--- config.mk ---
export PLATFORM = asap7
export DESIGN_NAME = traffic_phase_scheduler_flat
export DESIGN_NICKNAME = d
export VERILOG_FILES = /design/src/rtl/traffic_pkg.sv /design/src/rtl/traffic_phase_scheduler_if.sv /design/src/rtl/phase_timer.sv /design/src/rtl/traffic_phase_scheduler.sv /design/src/flat_wrapper.sv
export SDC_FILE = /design/constraint.sdc
export NUM_CORES = 1
export LEC_CHECK = 0
export BUFFER_PORTS_ARGS = -buffer_cell BUFx2_ASAP7_75t_R
export CORE_MARGIN = 1
export CORE_UTILIZATION = 46
export CORNER = BC
export CTS_BUF_LIST = BUFx8_ASAP7_75t_R
export CTS_CLUSTER_DIAMETER = 15
export CTS_CLUSTER_SIZE = 20
export DETAILED_ROUTE_END_ITERATION = 10
export MAX_ROUTING_LAYER = M5
export PLACE_DENSITY_LB_ADDON = 0.1
export SKIP_LAST_GASP = 1
export SYNTH_ARGS = -nofsm -noshare
export SYNTH_HDL_FRONTEND = slang
export SYNTH_HIERARCHICAL = 1
export SYNTH_MINIMUM_KEEP_SIZE = 0
export SYNTH_SLANG_ARGS = --single-unit
--- constraint.sdc ---
# times in ps, capacitances in fF
create_clock -name clk -period 428 [get_ports clk]
set_input_delay 85.6 -clock clk [delete_from_list [all_inputs] [get_ports clk]]
set_output_delay 85.6 -clock clk [all_outputs]
set_load 1 [all_outputs]
--- src/rtl/traffic_pkg.sv ---
// Shared light encodings, phase codes and head decode
// for the two-road intersection scheduler.
package traffic_pkg;

   localparam logic [1:0] RED    = 2'b00;
   localparam logic [1:0] YELLOW = 2'b01;
   localparam logic [1:0] GREEN  = 2'b10;

   typedef enum logic [2:0] {
      HG  = 3'd0,
      HY  = 3'd1,
      AR1 = 3'd2,
      CG  = 3'd3,
      CY  = 3'd4,
      AR2 = 3'd5
   } phase_e;

   function automatic logic [1:0] hw_head(phase_e p);
      case (p)
         HG:      return GREEN;
         HY:      return YELLOW;
         default: return RED;
      endcase
   endfunction

   function automatic logic [1:0] cr_head(phase_e p);
      case (p)
         CG:      return GREEN;
         CY:      return YELLOW;
         default: return RED;
      endcase
   endfunction

endpackage

--- src/rtl/traffic_phase_scheduler_if.sv ---
// Demand inputs and signal-head outputs of the
// phase scheduler.
interface traffic_phase_scheduler_if;

   logic       tick;
   logic       car_req;
   logic       ped_req;
   logic       emg_req;
   logic [1:0] highway;
   logic [1:0] cross_road;
   logic       walk;
   logic       ped_pending;
   logic       ped_ack;
   logic [2:0] phase;

   modport master (
      output tick, car_req, ped_req, emg_req,
      input  highway, cross_road, walk,
      input  ped_pending, ped_ack, phase
   );

   modport slave (
      input  tick, car_req, ped_req, emg_req,
      output highway, cross_road, walk,
      output ped_pending, ped_ack, phase
   );

endinterface

--- src/rtl/phase_timer.sv ---
// Saturating tick counter with synchronous clear and
// an elapsed flag against a caller-supplied threshold.
module phase_timer #(
   parameter int CW = 8
) (
   input  logic          clk_i,
   input  logic          rst_ni,
   input  logic          clr_i,
   input  logic          tick_i,
   input  logic [CW-1:0] thr_i,
   output logic          elapsed_o
);

   logic [CW-1:0] cnt_q, cnt_d;

   always_comb begin
      cnt_d = cnt_q;
      if (clr_i) begin
         cnt_d = '0;
      end else if (tick_i && (cnt_q != '1)) begin
         cnt_d = cnt_q + CW'(1);
      end
   end

   always_ff @(posedge clk_i or negedge rst_ni) begin
      if (!rst_ni) begin
         cnt_q <= '0;
      end else begin
         cnt_q <= cnt_d;
      end
   end

   // thr_i is T-1, so this reads "T ticks seen"
   assign elapsed_o = tick_i && (cnt_q >= thr_i);

endmodule

--- src/rtl/traffic_phase_scheduler.sv ---
// Tick-timed phase FSM, pedestrian latch and registered
// head decode for a highway / cross-road intersection.
module traffic_phase_scheduler
   import traffic_pkg::*;
#(
   parameter int CW       = 8,
   parameter int T_HW_MIN = 8,
   parameter int T_YEL    = 3,
   parameter int T_ALLRED = 2,
   parameter int T_CR_MIN = 4,
   parameter int T_CR_MAX = 10
) (
   input logic clk,
   input logic clear_n,
   traffic_phase_scheduler_if.slave bus
);

   localparam int TMAX = 2 ** CW;

   if (T_HW_MIN < 1 || T_YEL < 1 || T_ALLRED < 1 ||
       T_CR_MIN < 1 || T_CR_MAX < T_CR_MIN ||
       T_HW_MIN >= TMAX || T_YEL >= TMAX ||
       T_ALLRED >= TMAX || T_CR_MAX >= TMAX)
   begin : g_bad_params
      $error("traffic_phase_scheduler: illegal timing");
   end

   localparam logic [CW-1:0] TH_HW  = CW'(T_HW_MIN - 1);
   localparam logic [CW-1:0] TH_YEL = CW'(T_YEL - 1);
   localparam logic [CW-1:0] TH_AR  = CW'(T_ALLRED - 1);
   localparam logic [CW-1:0] TH_CRN = CW'(T_CR_MIN - 1);
   localparam logic [CW-1:0] TH_CRX = CW'(T_CR_MAX - 1);

   phase_e        state_q, state_d;
   logic [1:0]    hw_q, cr_q;
   logic          walk_q, pend_q, ack_q;
   logic [CW-1:0] thr;
   logic          elapsed;
   logic          clr;
   logic          enter_cg;
   logic          serve;

   // With car demand only the maximum ends CG; without it
   // the minimum does, and T_CR_MIN <= T_CR_MAX.
   always_comb begin
      thr = '0;
      case (state_q)
         HG:       thr = TH_HW;
         HY, CY:   thr = TH_YEL;
         AR1, AR2: thr = TH_AR;
         CG:       thr = bus.car_req ? TH_CRX : TH_CRN;
         default:  thr = '0;
      endcase
   end

   always_comb begin
      state_d = state_q;
      case (state_q)
         HG:  if (elapsed && !bus.emg_req &&
                  (bus.car_req || pend_q))
                 state_d = HY;
         HY:  if (elapsed) state_d = AR1;
         AR1: if (elapsed) state_d = CG;
         CG:  if (elapsed || bus.emg_req) state_d = CY;
         CY:  if (elapsed) state_d = AR2;
         AR2: if (elapsed) state_d = HG;
         default: state_d = HG;
      endcase
   end

   assign clr      = (state_d != state_q);
   assign enter_cg = (state_d == CG) && (state_q != CG);
   assign serve    = enter_cg && pend_q;

   phase_timer #(
      .CW(CW)
   ) u_timer (
      .clk_i     (clk),
      .rst_ni    (clear_n),
      .clr_i     (clr),
      .tick_i    (bus.tick),
      .thr_i     (thr),
      .elapsed_o (elapsed)
   );

   always_ff @(posedge clk or negedge clear_n) begin
      if (!clear_n) begin
         state_q <= HG;
         hw_q    <= GREEN;
         cr_q    <= RED;
         walk_q  <= 1'b0;
         pend_q  <= 1'b0;
         ack_q   <= 1'b0;
      end else begin
         state_q <= state_d;
         hw_q    <= hw_head(state_d);
         cr_q    <= cr_head(state_d);
         ack_q   <= serve;
         // clear beats a same-edge ped_req at CG entry
         pend_q  <= serve ? 1'b0 : (pend_q | bus.ped_req);
         walk_q  <= (state_d == CG) && (serve || walk_q);
      end
   end

   assign bus.highway     = hw_q;
   assign bus.cross_road  = cr_q;
   assign bus.walk        = walk_q;
   assign bus.ped_pending = pend_q;
   assign bus.ped_ack     = ack_q;
   assign bus.phase       = state_q;

endmodule
--- src/flat_wrapper.sv ---
// flat-port wrapper written by rule: the top's interface ports become plain ports
module traffic_phase_scheduler_flat import traffic_pkg::*;
#(
   parameter int CW       = 8,
   parameter int T_HW_MIN = 8,
   parameter int T_YEL    = 3,
   parameter int T_ALLRED = 2,
   parameter int T_CR_MIN = 4,
   parameter int T_CR_MAX = 10
)
  (clk, clear_n, bus_tick, bus_car_req, bus_ped_req, bus_emg_req, bus_highway, bus_cross_road, bus_walk, bus_ped_pending, bus_ped_ack, bus_phase);
  traffic_phase_scheduler_if bus_i ();
  input logic clk;
  input logic clear_n;
  input wire logic [$bits(bus_i.tick)-1:0] bus_tick;
  input wire logic [$bits(bus_i.car_req)-1:0] bus_car_req;
  input wire logic [$bits(bus_i.ped_req)-1:0] bus_ped_req;
  input wire logic [$bits(bus_i.emg_req)-1:0] bus_emg_req;
  output wire logic [$bits(bus_i.highway)-1:0] bus_highway;
  output wire logic [$bits(bus_i.cross_road)-1:0] bus_cross_road;
  output wire logic [$bits(bus_i.walk)-1:0] bus_walk;
  output wire logic [$bits(bus_i.ped_pending)-1:0] bus_ped_pending;
  output wire logic [$bits(bus_i.ped_ack)-1:0] bus_ped_ack;
  output wire logic [$bits(bus_i.phase)-1:0] bus_phase;
  assign bus_i.tick = bus_tick;
  assign bus_i.car_req = bus_car_req;
  assign bus_i.ped_req = bus_ped_req;
  assign bus_i.emg_req = bus_emg_req;
  assign bus_highway = bus_i.highway;
  assign bus_cross_road = bus_i.cross_road;
  assign bus_walk = bus_i.walk;
  assign bus_ped_pending = bus_i.ped_pending;
  assign bus_ped_ack = bus_i.ped_ack;
  assign bus_phase = bus_i.phase;
  traffic_phase_scheduler #(.CW(CW), .T_HW_MIN(T_HW_MIN), .T_YEL(T_YEL), .T_ALLRED(T_ALLRED), .T_CR_MIN(T_CR_MIN), .T_CR_MAX(T_CR_MAX)) u_core (.clk(clk), .clear_n(clear_n), .bus(bus_i));
endmodule
==> results.toml, run 1 <==
[clock_tree]
clk_path_buf_depth = 2
cts_resized = 0
cts_setup_buffers = 0
cts_tree = "done"
clock_latency_ps = 34
postCtsHoldBufs = 0
clock-root-buffer = "BUFx8"
cts.sinks = 18
cts_made_buffers = 3
path_clk_slew_ps = 11
htreeDepth = 1

[sta]
worstMarginPinSlew_ps = 75.39
fmax_mhz = 2709
drv_slew = 0
tns_ps = 0
slew-limit-headroom = 0.7644
finalCritPeriodShare = 0.8624
rsz0062_at_grt = "no"
finalSetupViolCount = 0
skew_ps = 1.196
hold_violations = 0
min_period_ps = 369.1

[worst_hold_path]
min_to = "u_core/bus.walk"
hold_path.class = "flip-flop to flip-flop"
holdCritStartpoint = "u_core/bus.walk"
whs_path_depth = 2

[grt]
grt_max_degree = 19
globalRouteTotalUtil = 0.07973
first_global_vias = 1109
overflow = 0
grt_pass1_wl_microns = 506

[finish]
multiInputGateArea_sq_um = 8.398
num-nets-final = 169
antennaDiodeCount = 0
ff_latch_area_sq_um = 6.823
fillers = 206
drive_above_1_share = 0.3580
area_delta_synth_final_pct = 21.56
fin_cells = 206

[setup_path]
r2r_slack_ps = 59
cp.arrival_ps = 398
rr_startpoint = "u_core/bus.phase[2]"
crit_slowest_cell = "DFFASRHQNx1"
end_kind = "flip-flop"
timing.rr.end = "u_core/u_timer/cnt_q[0]"
crit_family = "compound AO/OA/AOI/OAI gates"
cp.required_ps = 457
critPathMaxFanout = 11
critPathKind = "flip-flop to flip-flop"
ff2ff_path_depth = 12
critPathBufInv = 3
slowest_delay_ps = 69
worstPathCellList = "INVx1 -> XNOR2x2 -> AO22x1 -> OA211x2 -> OR4x1 -> AO222x2 -> AOI21x1 -> INVx1 -> OA211x2 -> AOI221x1 -> INVx1 -> OA211x2"
worst_setup_path_start_kind = "flip-flop"

[route]
vias = 1155
ant_nets = 0
first_pass_iters = 4
drc = 0
vias_per_cell = 5.607
wl_per_cell_microns = 1.466
finalWirelength_microns = 302
drt_iter0_drc = 18

[yosys]
synthFlopType = "DFFASRHQNx1"
synthCells = 122
synthArstFlopShare = 1.000
ys_seq_elements = 18
synth_area_per_cell_sq_um = 0.1397
syn-cell-area_sq_um = 17.04
seq_area_frac_synth = 0.4003
ys_types = 35
ys_warn_count = 34

[power_and_ir_drop]
p_seq_frac = 0.330
swShare = 0.3545
ir_worst_vdd_uv = 3696
power_per_cell_area_nw_per_um2 = 15360
total_power_uw = 318.1
p_comb_frac = 0.468
clkPwrFrac = 0.202
power.internal_uw = 205.4
p_sw_uw = 112.8
power.leakage_nw = 10.63

[flow_run]
maxCapViolations = 0

[die]
row_count = 22
start_util = 0.4744
die_area_sq_um = 65.40
core_sq_um = 35.93
fp.dieW_microns = 8.087
fp.dieH_microns = 8.087
pin_count = 16

[placed_design]
dp_cells = 202
dp_hpwl_microns = 232.7
gp_congestion = 0.5179
io_buffer_count = 15

[run_status]
status = "complete, no violations"
synth_stat cells (2+ instances only):
library cell  instances  area, sq um
MAJx2                 3       0.3937
AND3x1                7       0.6124
XNOR2x1               2       0.3499
AO22x1                3       0.3937
AND4x2                2       0.2333
INVx1                20       0.8748
XNOR2x2               4       0.6415
OAI21x1               3       0.3499
AND2x2                3       0.2624
OA21x2                7       0.7144
DFFASRHQNx1          18        6.823
OR3x1                 6       0.5249
AO21x1                2       0.1750
NAND2x2               2       0.2916
OR2x2                 3       0.2624
OR4x1                 2       0.2041
OA211x2               4       0.4666
NAND2x1               6       0.5249
BUFx6f                4       0.5832
NOR2x1                4       0.3499
TIEHIx1               2      0.08748
INVx2                 2       0.1166
per-stage QoR:
step	hold slack (ps)	util	instance area, sq um	setup slack (ps)
4_1_cts	46.47	0.5767	20.72	61.62
3_3_place_gp	45.23	0.5572	20.02	63.61
3_5_place_dp	45.89	0.5572	20.02	62.19
5_1_grt	48.51	0.5767	20.72	50.00
6_report	46.24	0.5767	20.72	58.89
2_1_floorplan	43.75	-	18.05	59.09
layout by cell type, fill, tap and decap left out:
| cell type | count |
|---|---|
| XNOR2x1 | 2 |
| INVx6 | 1 |
| OR4x1 | 2 |
| AOI221x1 | 1 |
| AO21x1 | 2 |
| OR5x2 | 1 |
| AND4x2 | 2 |
| BUFx2 | 15 |
| OA21x2 | 7 |
| NOR3x1 | 1 |
| XNOR2x2 | 4 |
| AO22x1 | 3 |
| AND4x1 | 1 |
| OA31x2 | 1 |
| AO222x2 | 1 |
| BUFx3 | 2 |
| OR2x2 | 3 |
| OA211x2 | 4 |
| INVx2 | 2 |
| AOI211x1 | 1 |
| AND3x2 | 1 |
| OR2x4 | 1 |
| OAI21x1 | 3 |
| AND3x1 | 7 |
| MAJx2 | 3 |
| NAND2x1 | 6 |
| BUFx8 | 4 |
| AND2x2 | 3 |
| TIEHIx1 | 18 |
| NOR2x1 | 4 |
| NAND2x2 | 2 |
| AOI21x1 | 1 |
| DFFASRHQNx1 | 18 |
| TIELOx1 | 8 |
| AND2x4 | 1 |
| OR3x1 | 6 |
| INVx1 | 20 |
worst register-to-register path, stage delays in order, from the launching register on:
cell and delay, ps:
DFFASRHQNx1 69, INVx1 27, XNOR2x2 29, AO22x1 18, OA211x2 25, OR4x1 26, AO222x2 30, AOI21x1 10
INVx1 13, OA211x2 31, AOI221x1 26, INVx1 25, OA211x2 35
area by class of cell:
class                           instances  area share
Tap cell                               44     0.06193
Timing Repair Buffer                   17     0.06122
Sequential cell                        18      0.3293
Inverter                               23     0.05348
Multi-Input combinational cell         74      0.4053
Clock buffer                            4     0.03378
Tie cell                               26     0.05489
layer usage:
layer,share of wire,wire (microns),vias up,global-route usage
M1,-,-,454,-
M2,0.36,109,631,0.1241
M3,0.54,163,58,0.1308
M4,0.053,16,12,0.01322
M5,0.040,12,0,0.02842
M6,0,0,0,-
M7,0,0,-,-
state kept, by name, summed over array words and instances, names as in the netlist:
register	flops
u_core/bus.phase	3
u_core/bus.cross_road	2
u_core/bus.highway	2
u_core/bus.ped_pending	1
u_core/u_timer/cnt_q	8
u_core/bus.ped_ack	1
u_core/bus.walk	1
how the worst max path moves through the flow:
stage	startpoint	end	cells past startpoint
after global routing	u_core/bus.phase[2]	u_core/u_timer/cnt_q[0]	12
after floorplan	u_core/bus.phase[0]	u_core/u_timer/cnt_q[0]	15
after detailed placement	bus_car_req	u_core/u_timer/cnt_q[0]	13
final	u_core/bus.phase[2]	u_core/u_timer/cnt_q[0]	12
after CTS	u_core/bus.phase[2]	u_core/u_timer/cnt_q[0]	12
after global placement	bus_car_req	u_core/u_timer/cnt_q[0]	13
power groups by stage:
stage | Sequential [mW] | Clock, mW | Combinational [mW]
after global placement | 0.106 | 0 | 0.147
after detailed placement | 0.106 | 0 | 0.148
final | 0.105 | 0.0643 | 0.149
after global routing | 0.107 | 0.0668 | 0.154
after CTS | 0.105 | 0.0646 | 0.149
after floorplan | 0.0972 | 0 | 0.140
cell families (layout without fill, tap and decap cells):
kind of cell	count (synthesis)	after routing	share of synthesized area
fa+ha+maj	3	3	0.02310
xor+xnor	6	6	0.05817
compound gates	24	24	0.1754
other cells	3	26	0.007699
flops	18	18	0.4003
buf+inv	27	44	0.09923
simple gates	41	41	0.2361
(Power assumes the default switching activity.)
==> run 2: changes to the inputs <==
--- a/config.mk
+++ b/config.mk
@@ -18,6 +18,4 @@
 export SKIP_LAST_GASP = 1
 export SYNTH_ARGS = -nofsm -noshare
 export SYNTH_HDL_FRONTEND = slang
-export SYNTH_HIERARCHICAL = 1
-export SYNTH_MINIMUM_KEEP_SIZE = 0
 export SYNTH_SLANG_ARGS = --single-unit
==> run 2 against run 1 <==
Compared with the run above:
- flip-flop and latch count did not move
- fmax increased by 42%
- die area decreased by 5.4%
- power is 5.2% higher
- critical path depth fell by 10
- final cell count down 10%
- highest routed layer unchanged
==> results.toml, run 2 <==
[sta]
rsz0062_at_grt = "no"
worstMarginPinSlew_ps = 85.98
tns_ps = 0
finalSetupViolCount = 0
drv_slew = 0
min_period_ps = 259.2
fin_ws_ps = 168.8
finalCritPeriodShare = 0.6055
slew-limit-headroom = 0.7313
hold_violations = 0
worst_hold_slack_ps = 48.57
skew_ps = 1.480
fmax_mhz = 3859

[finish]
fillers = 186
regMostFlops = "u_core.u_timer.cnt_q"
antennaDiodeCount = 0
area_delta_synth_final_pct = 19.70
layout_common_cells = "DFFASRHQNx1, TIEHIx1, INVx1, BUFx2, OR3x1"
drive_above_1_share = 0.3636
num-nets-final = 150
largest_reg_flops = 8

[setup_path]
crit_family = "flip-flops"
end_kind = "output pin"
crit_slowest_cell = "DFFASRHQNx1"
ff2ff_path_depth = 8
setup.worst_path.end = "bus_phase[0]"
critPathMaxFanout = 13
critPathBufInv = 2
worst_setup_path_start_kind = "flip-flop"
timing.rr.end = "u_core.bus.highway[1]"
worstPathCellList = "INVx1 -> BUFx2"
worst-path-stages = 2
r2r_slack_ps = 171
rr_startpoint = "u_core.bus.phase[0]"
critPathKind = "flip-flop to output pin"
slowest_delay_ps = 75
cp.required_ps = 342
cp.arrival_ps = 174
cp-startpoint = "u_core.bus.phase[0]"

[flow_run]
maxCapViolations = 0

[clock_tree]
clock-root-buffer = "BUFx8"
htreeDepth = 1
cts_made_buffers = 3
clk_path_buf_depth = 2
cts_setup_buffers = 0
cts_tree = "done"
cts.sinks = 18
clock_latency_ps = 34
postCtsHoldBufs = 0
cts_resized = 0
path_clk_slew_ps = 11

[grt]
grt_pass1_wl_microns = 430
overflow = 0
grt_max_degree = 19
globalRouteTotalUtil = 0.07252
first_global_vias = 950

[run_status]
status = "complete, no violations"

[placed_design]
pre_cts_ws_ps = 162.4
gp_congestion = 0.5129
io_buffer_count = 15
dp_hpwl_microns = 196.4

[yosys]
synthArstFlopShare = 1.000
syn-cell-area_sq_um = 15.83
synth_commonest_cells = "DFFASRHQNx1, INVx1, OR3x1, AND2x2, AND3x1"
synth_area_per_cell_sq_um = 0.1414
ys_warn_count = 1
ys_seq_elements = 18
synth_top_area_frac = 0.4309
synthTopCellsByArea = "DFFASRHQNx1, OR3x1, INVx1, AND2x2, AND3x1"
synth.most_common_cell = "DFFASRHQNx1"
synthFlopType = "DFFASRHQNx1"
ys_types = 32
yosysTopAreaCell = "DFFASRHQNx1"
seq_area_frac_synth = 0.4309
synthCells = 112

[die]
pin_count = 16
fp.dieH_microns = 7.866
core_sq_um = 33.07
die_area_sq_um = 61.87
fp.dieW_microns = 7.866
row_count = 21
start_util = 0.4788

[route]
wl_m3_microns = 119
wl_per_cell_microns = 1.362
ant_nets = 0
drt_iter0_drc = 8
drc = 0
vias = 1044
vias_per_cell = 5.643
dr_wl_m4_microns = 12
finalWirelength_microns = 252
m2Wirelength_microns = 111
first_pass_iters = 2

[power_and_ir_drop]
ir_worst_vdd_uv = 8690
power_per_cell_area_nw_per_um2 = 17660
power.leakage_nw = 9.068

[worst_hold_path]
holdCritStartpoint = "u_core.bus.walk"
hold_path.class = "flip-flop to flip-flop"
-- run 2: logic make-up (layout without fill, tap and decap cells) --
family | after synthesis | count (layout) | share of synthesized area
buffers and inverters | 24 | 38 | 0.09761
XOR/XNOR | 2 | 2 | 0.02026
AO/OA/AOI/OAI | 23 | 23 | 0.1869
flip-flops | 18 | 18 | 0.4309
other | 1 | 18 | 0.002762
AND/OR/NAND/NOR | 44 | 44 | 0.2615
-- run 2: power breakdown --
part	leakage, nW	internal [mW]	switching [mW]
registers	1.93	0.0792	0.0312
logic	6.53	0.0856	0.0759
clock network	0.609	0.0422	0.0207
total	9.07	0.207	0.128
-- run 2: per-layer routing --
metal  GRT usage  vias up  share of wire
M7             -        -              0
M5       0.02305        0          0.032
M4       0.01319       12          0.048
M6             -        0              0
M2        0.1367      573           0.44
M3        0.1011       44           0.47
M1             -      415              -
-- run 2: stage by stage --
stage / cells / instance area (sq um) / util / total power, mW
floorplan: 129 / 16.58 / - / 0.2652
global placement: 181 / 18.25 / 0.5520 / 0.2719
detailed placement: 181 / 18.25 / 0.5520 / 0.2733
CTS: 185 / 18.95 / 0.5732 / 0.3362
global route: 185 / 18.95 / 0.5732 / 0.3472
finish: 185 / 18.95 / 0.5732 / 0.3348
-- run 2: worst register-to-register path: stages (launching register included) --
cell and delay (ps):
DFFASRHQNx1 76, NOR2x2 24, OA31x2 21, OA221x2 26
OA22x2 31, OA211x2 31, AOI21x1 16, INVx3 8
AOI211x1 11
-- run 2: cell type report --
type                    count  area (sq um)  share of cell area
multi-input cells          69         7.421              0.3915
flip-flops and latches     18         6.823              0.3600
well taps                  42         1.225             0.06462
repair buffers             15         1.094             0.05769
inverters                  19        0.9040             0.04769
tie cells                  18        0.7873             0.04154
clock buffers               4        0.6998             0.03692
-- run 2: worst min path at each step --
stage / end / slack [ps] / cells past startpoint
4_1_cts: u_core.bus.walk / 49 / 2
5_1_grt: u_core.bus.walk / 52 / 2
3_3_place_gp: u_core.bus.walk / 48 / 2
6_report: u_core.bus.walk / 49 / 2
2_1_floorplan: u_core.bus.walk / 46 / 2
3_5_place_dp: u_core.bus.walk / 48 / 2
==> run 3: changes to the inputs <==
==> constraint.sdc (replaced) <==
# times in ps, capacitances in fF
create_clock -name clk -period 265 [get_ports clk]
set_input_delay 53 -clock clk [delete_from_list [all_inputs] [get_ports clk]]
set_output_delay 53 -clock clk [all_outputs]
set_load 1 [all_outputs]
==> run 3 against run 2 <==
Compared with the run above:
- clock power up 64%
- clock skew shrank 0.29 ps
- largest cell class unchanged
- critical path depth rose by 6
- sequential power grew 49%
==> results.toml, run 3 (synthesized netlist as in run 2, its figures left out) <==
[run_status]
status = "complete, no violations"

[sta]
drv_slew = 0
hold_violations = 0
slew-limit-headroom = 0.8132
skew_ps = 1.191
worstMarginPinSlew_ps = 59.78
rsz0062_at_grt = "no"
fmax_mhz = 4224
finalCritPeriodShare = 0.8934
finalSetupViolCount = 0
tns_ps = 0
fin_ws_ps = 28.26
min_period_ps = 236.7

[worst_hold_path]
hold_path.class = "input port to async pin"

[route]
drc = 0
wl_per_cell_microns = 1.351
first_pass_iters = 2
vias_per_cell = 5.617
finalWirelength_microns = 254
vias = 1056
ant_nets = 0
dr_wl_m4_microns = 12
wl_m3_microns = 122
drt_iter0_drc = 23
m2Wirelength_microns = 110
top_layer_used = "M5"

[clock_tree]
clock-root-buffer = "BUFx8"
htreeDepth = 1
path_clk_slew_ps = 11
cts_made_buffers = 3
cts_setup_buffers = 0
postCtsHoldBufs = 0
cts.sinks = 18
cts_resized = 0
cts_tree = "done"
clock_latency_ps = 34
clk_path_buf_depth = 2

[flow_run]
maxCapViolations = 0

[finish]
layout_common_cells = "DFFASRHQNx1, TIEHIx1, INVx1, BUFx2, OR3x1"
antennaDiodeCount = 0
largest_reg_flops = 8
regMostFlops = "u_core.u_timer.cnt_q"
fillers = 188
drive_above_1_share = 0.3767
num-nets-final = 153
area_delta_synth_final_pct = 21.36

[die]
fp.dieW_microns = 7.866
start_util = 0.4788
row_count = 21
die_area_sq_um = 61.87
pin_count = 16
core_sq_um = 33.07
fp.dieH_microns = 7.866

[placed_design]
pre_cts_ws_ps = 31.37
dp_hpwl_microns = 196.5
io_buffer_count = 15
gp_congestion = 0.5264

[grt]
first_global_vias = 1000
grt_max_degree = 19
grt_pass1_wl_microns = 426
globalRouteTotalUtil = 0.07263
overflow = 0

[setup_path]
critPathMaxFanout = 11
end_kind = "flip-flop"
cp-startpoint = "u_core.bus.phase[0]"
critPathKind = "flip-flop to flip-flop"
rr_startpoint = "u_core.bus.phase[0]"
worst_setup_path_start_kind = "flip-flop"
cp.arrival_ps = 257
cp.required_ps = 285

[power_and_ir_drop]
power.leakage_nw = 9.350
power_per_cell_area_nw_per_um2 = 28710
ir_worst_vdd_uv = 14050
-- run 3: changes by cell type in the layout (fill, tap and decap cells not counted), sizes merged --
cell,change
BUF,+3
-- run 3: layout make-up --
cell class | count | area [sq um] | share of cell area
Tap cell | 42 | 1.225 | 0.06373
Inverter | 19 | 0.9040 | 0.04704
Clock buffer | 4 | 0.6998 | 0.03642
Sequential cell | 18 | 6.823 | 0.3551
Multi-Input combinational cell | 69 | 7.421 | 0.3862
Tie cell | 18 | 0.7873 | 0.04097
Timing Repair Buffer | 18 | 1.356 | 0.07056
-- run 3: worst max-delay path, cell delays in order (launching register included) --
cell	delay [ps]
DFFASRHQNx1	58
BUFx3	28
AND3x1	15
OA221x2	26
OA22x2	31
OA211x2	30
AOI21x1	16
INVx3	7
AOI211x1	11
-- run 3: path summary, 6_finish.rpt --
check | to | slack [ps] | cells after the start
hold reg to reg | u_core.bus.walk | 50 | 2
max in group asynchronous | u_core.bus.highway[1] | 208 | 1
setup / recovery | u_core.bus.highway[1] | 28 | 8
min in group clk | u_core.bus.ped_pending | 34 | 2
setup reg to reg | u_core.bus.highway[1] | 28 | 8
hold / removal | u_core.bus.ped_pending | 25 | 1
-- run 3: metrics by stage --
stage	std cells	utilization	hold WS, ps	area (sq um)	power [mW]
6_report	188	0.5811	25.00	19.22	0.5517
3_5_place_dp	184	0.5600	48.83	18.52	0.4508
5_1_grt	188	0.5811	26.21	19.22	0.5725
4_1_cts	188	0.5811	26.68	19.22	0.5544
3_3_place_gp	184	0.5600	48.47	18.52	0.4490
2_1_floorplan	129	-	27.21	16.58	0.4284
-- run 3: power by group --
part	switching, mW	internal [mW]
clock network	0.0346	0.0681
logic	0.141	0.145
registers	0.0359	0.128
total	0.211	0.341
-- run 3: layer usage --
layer,up-vias,track usage
M7,-,-
M5,0,0.02450
M6,0,-
M3,47,0.1037
M4,13,0.01389
M1,421,-
M2,575,0.1318
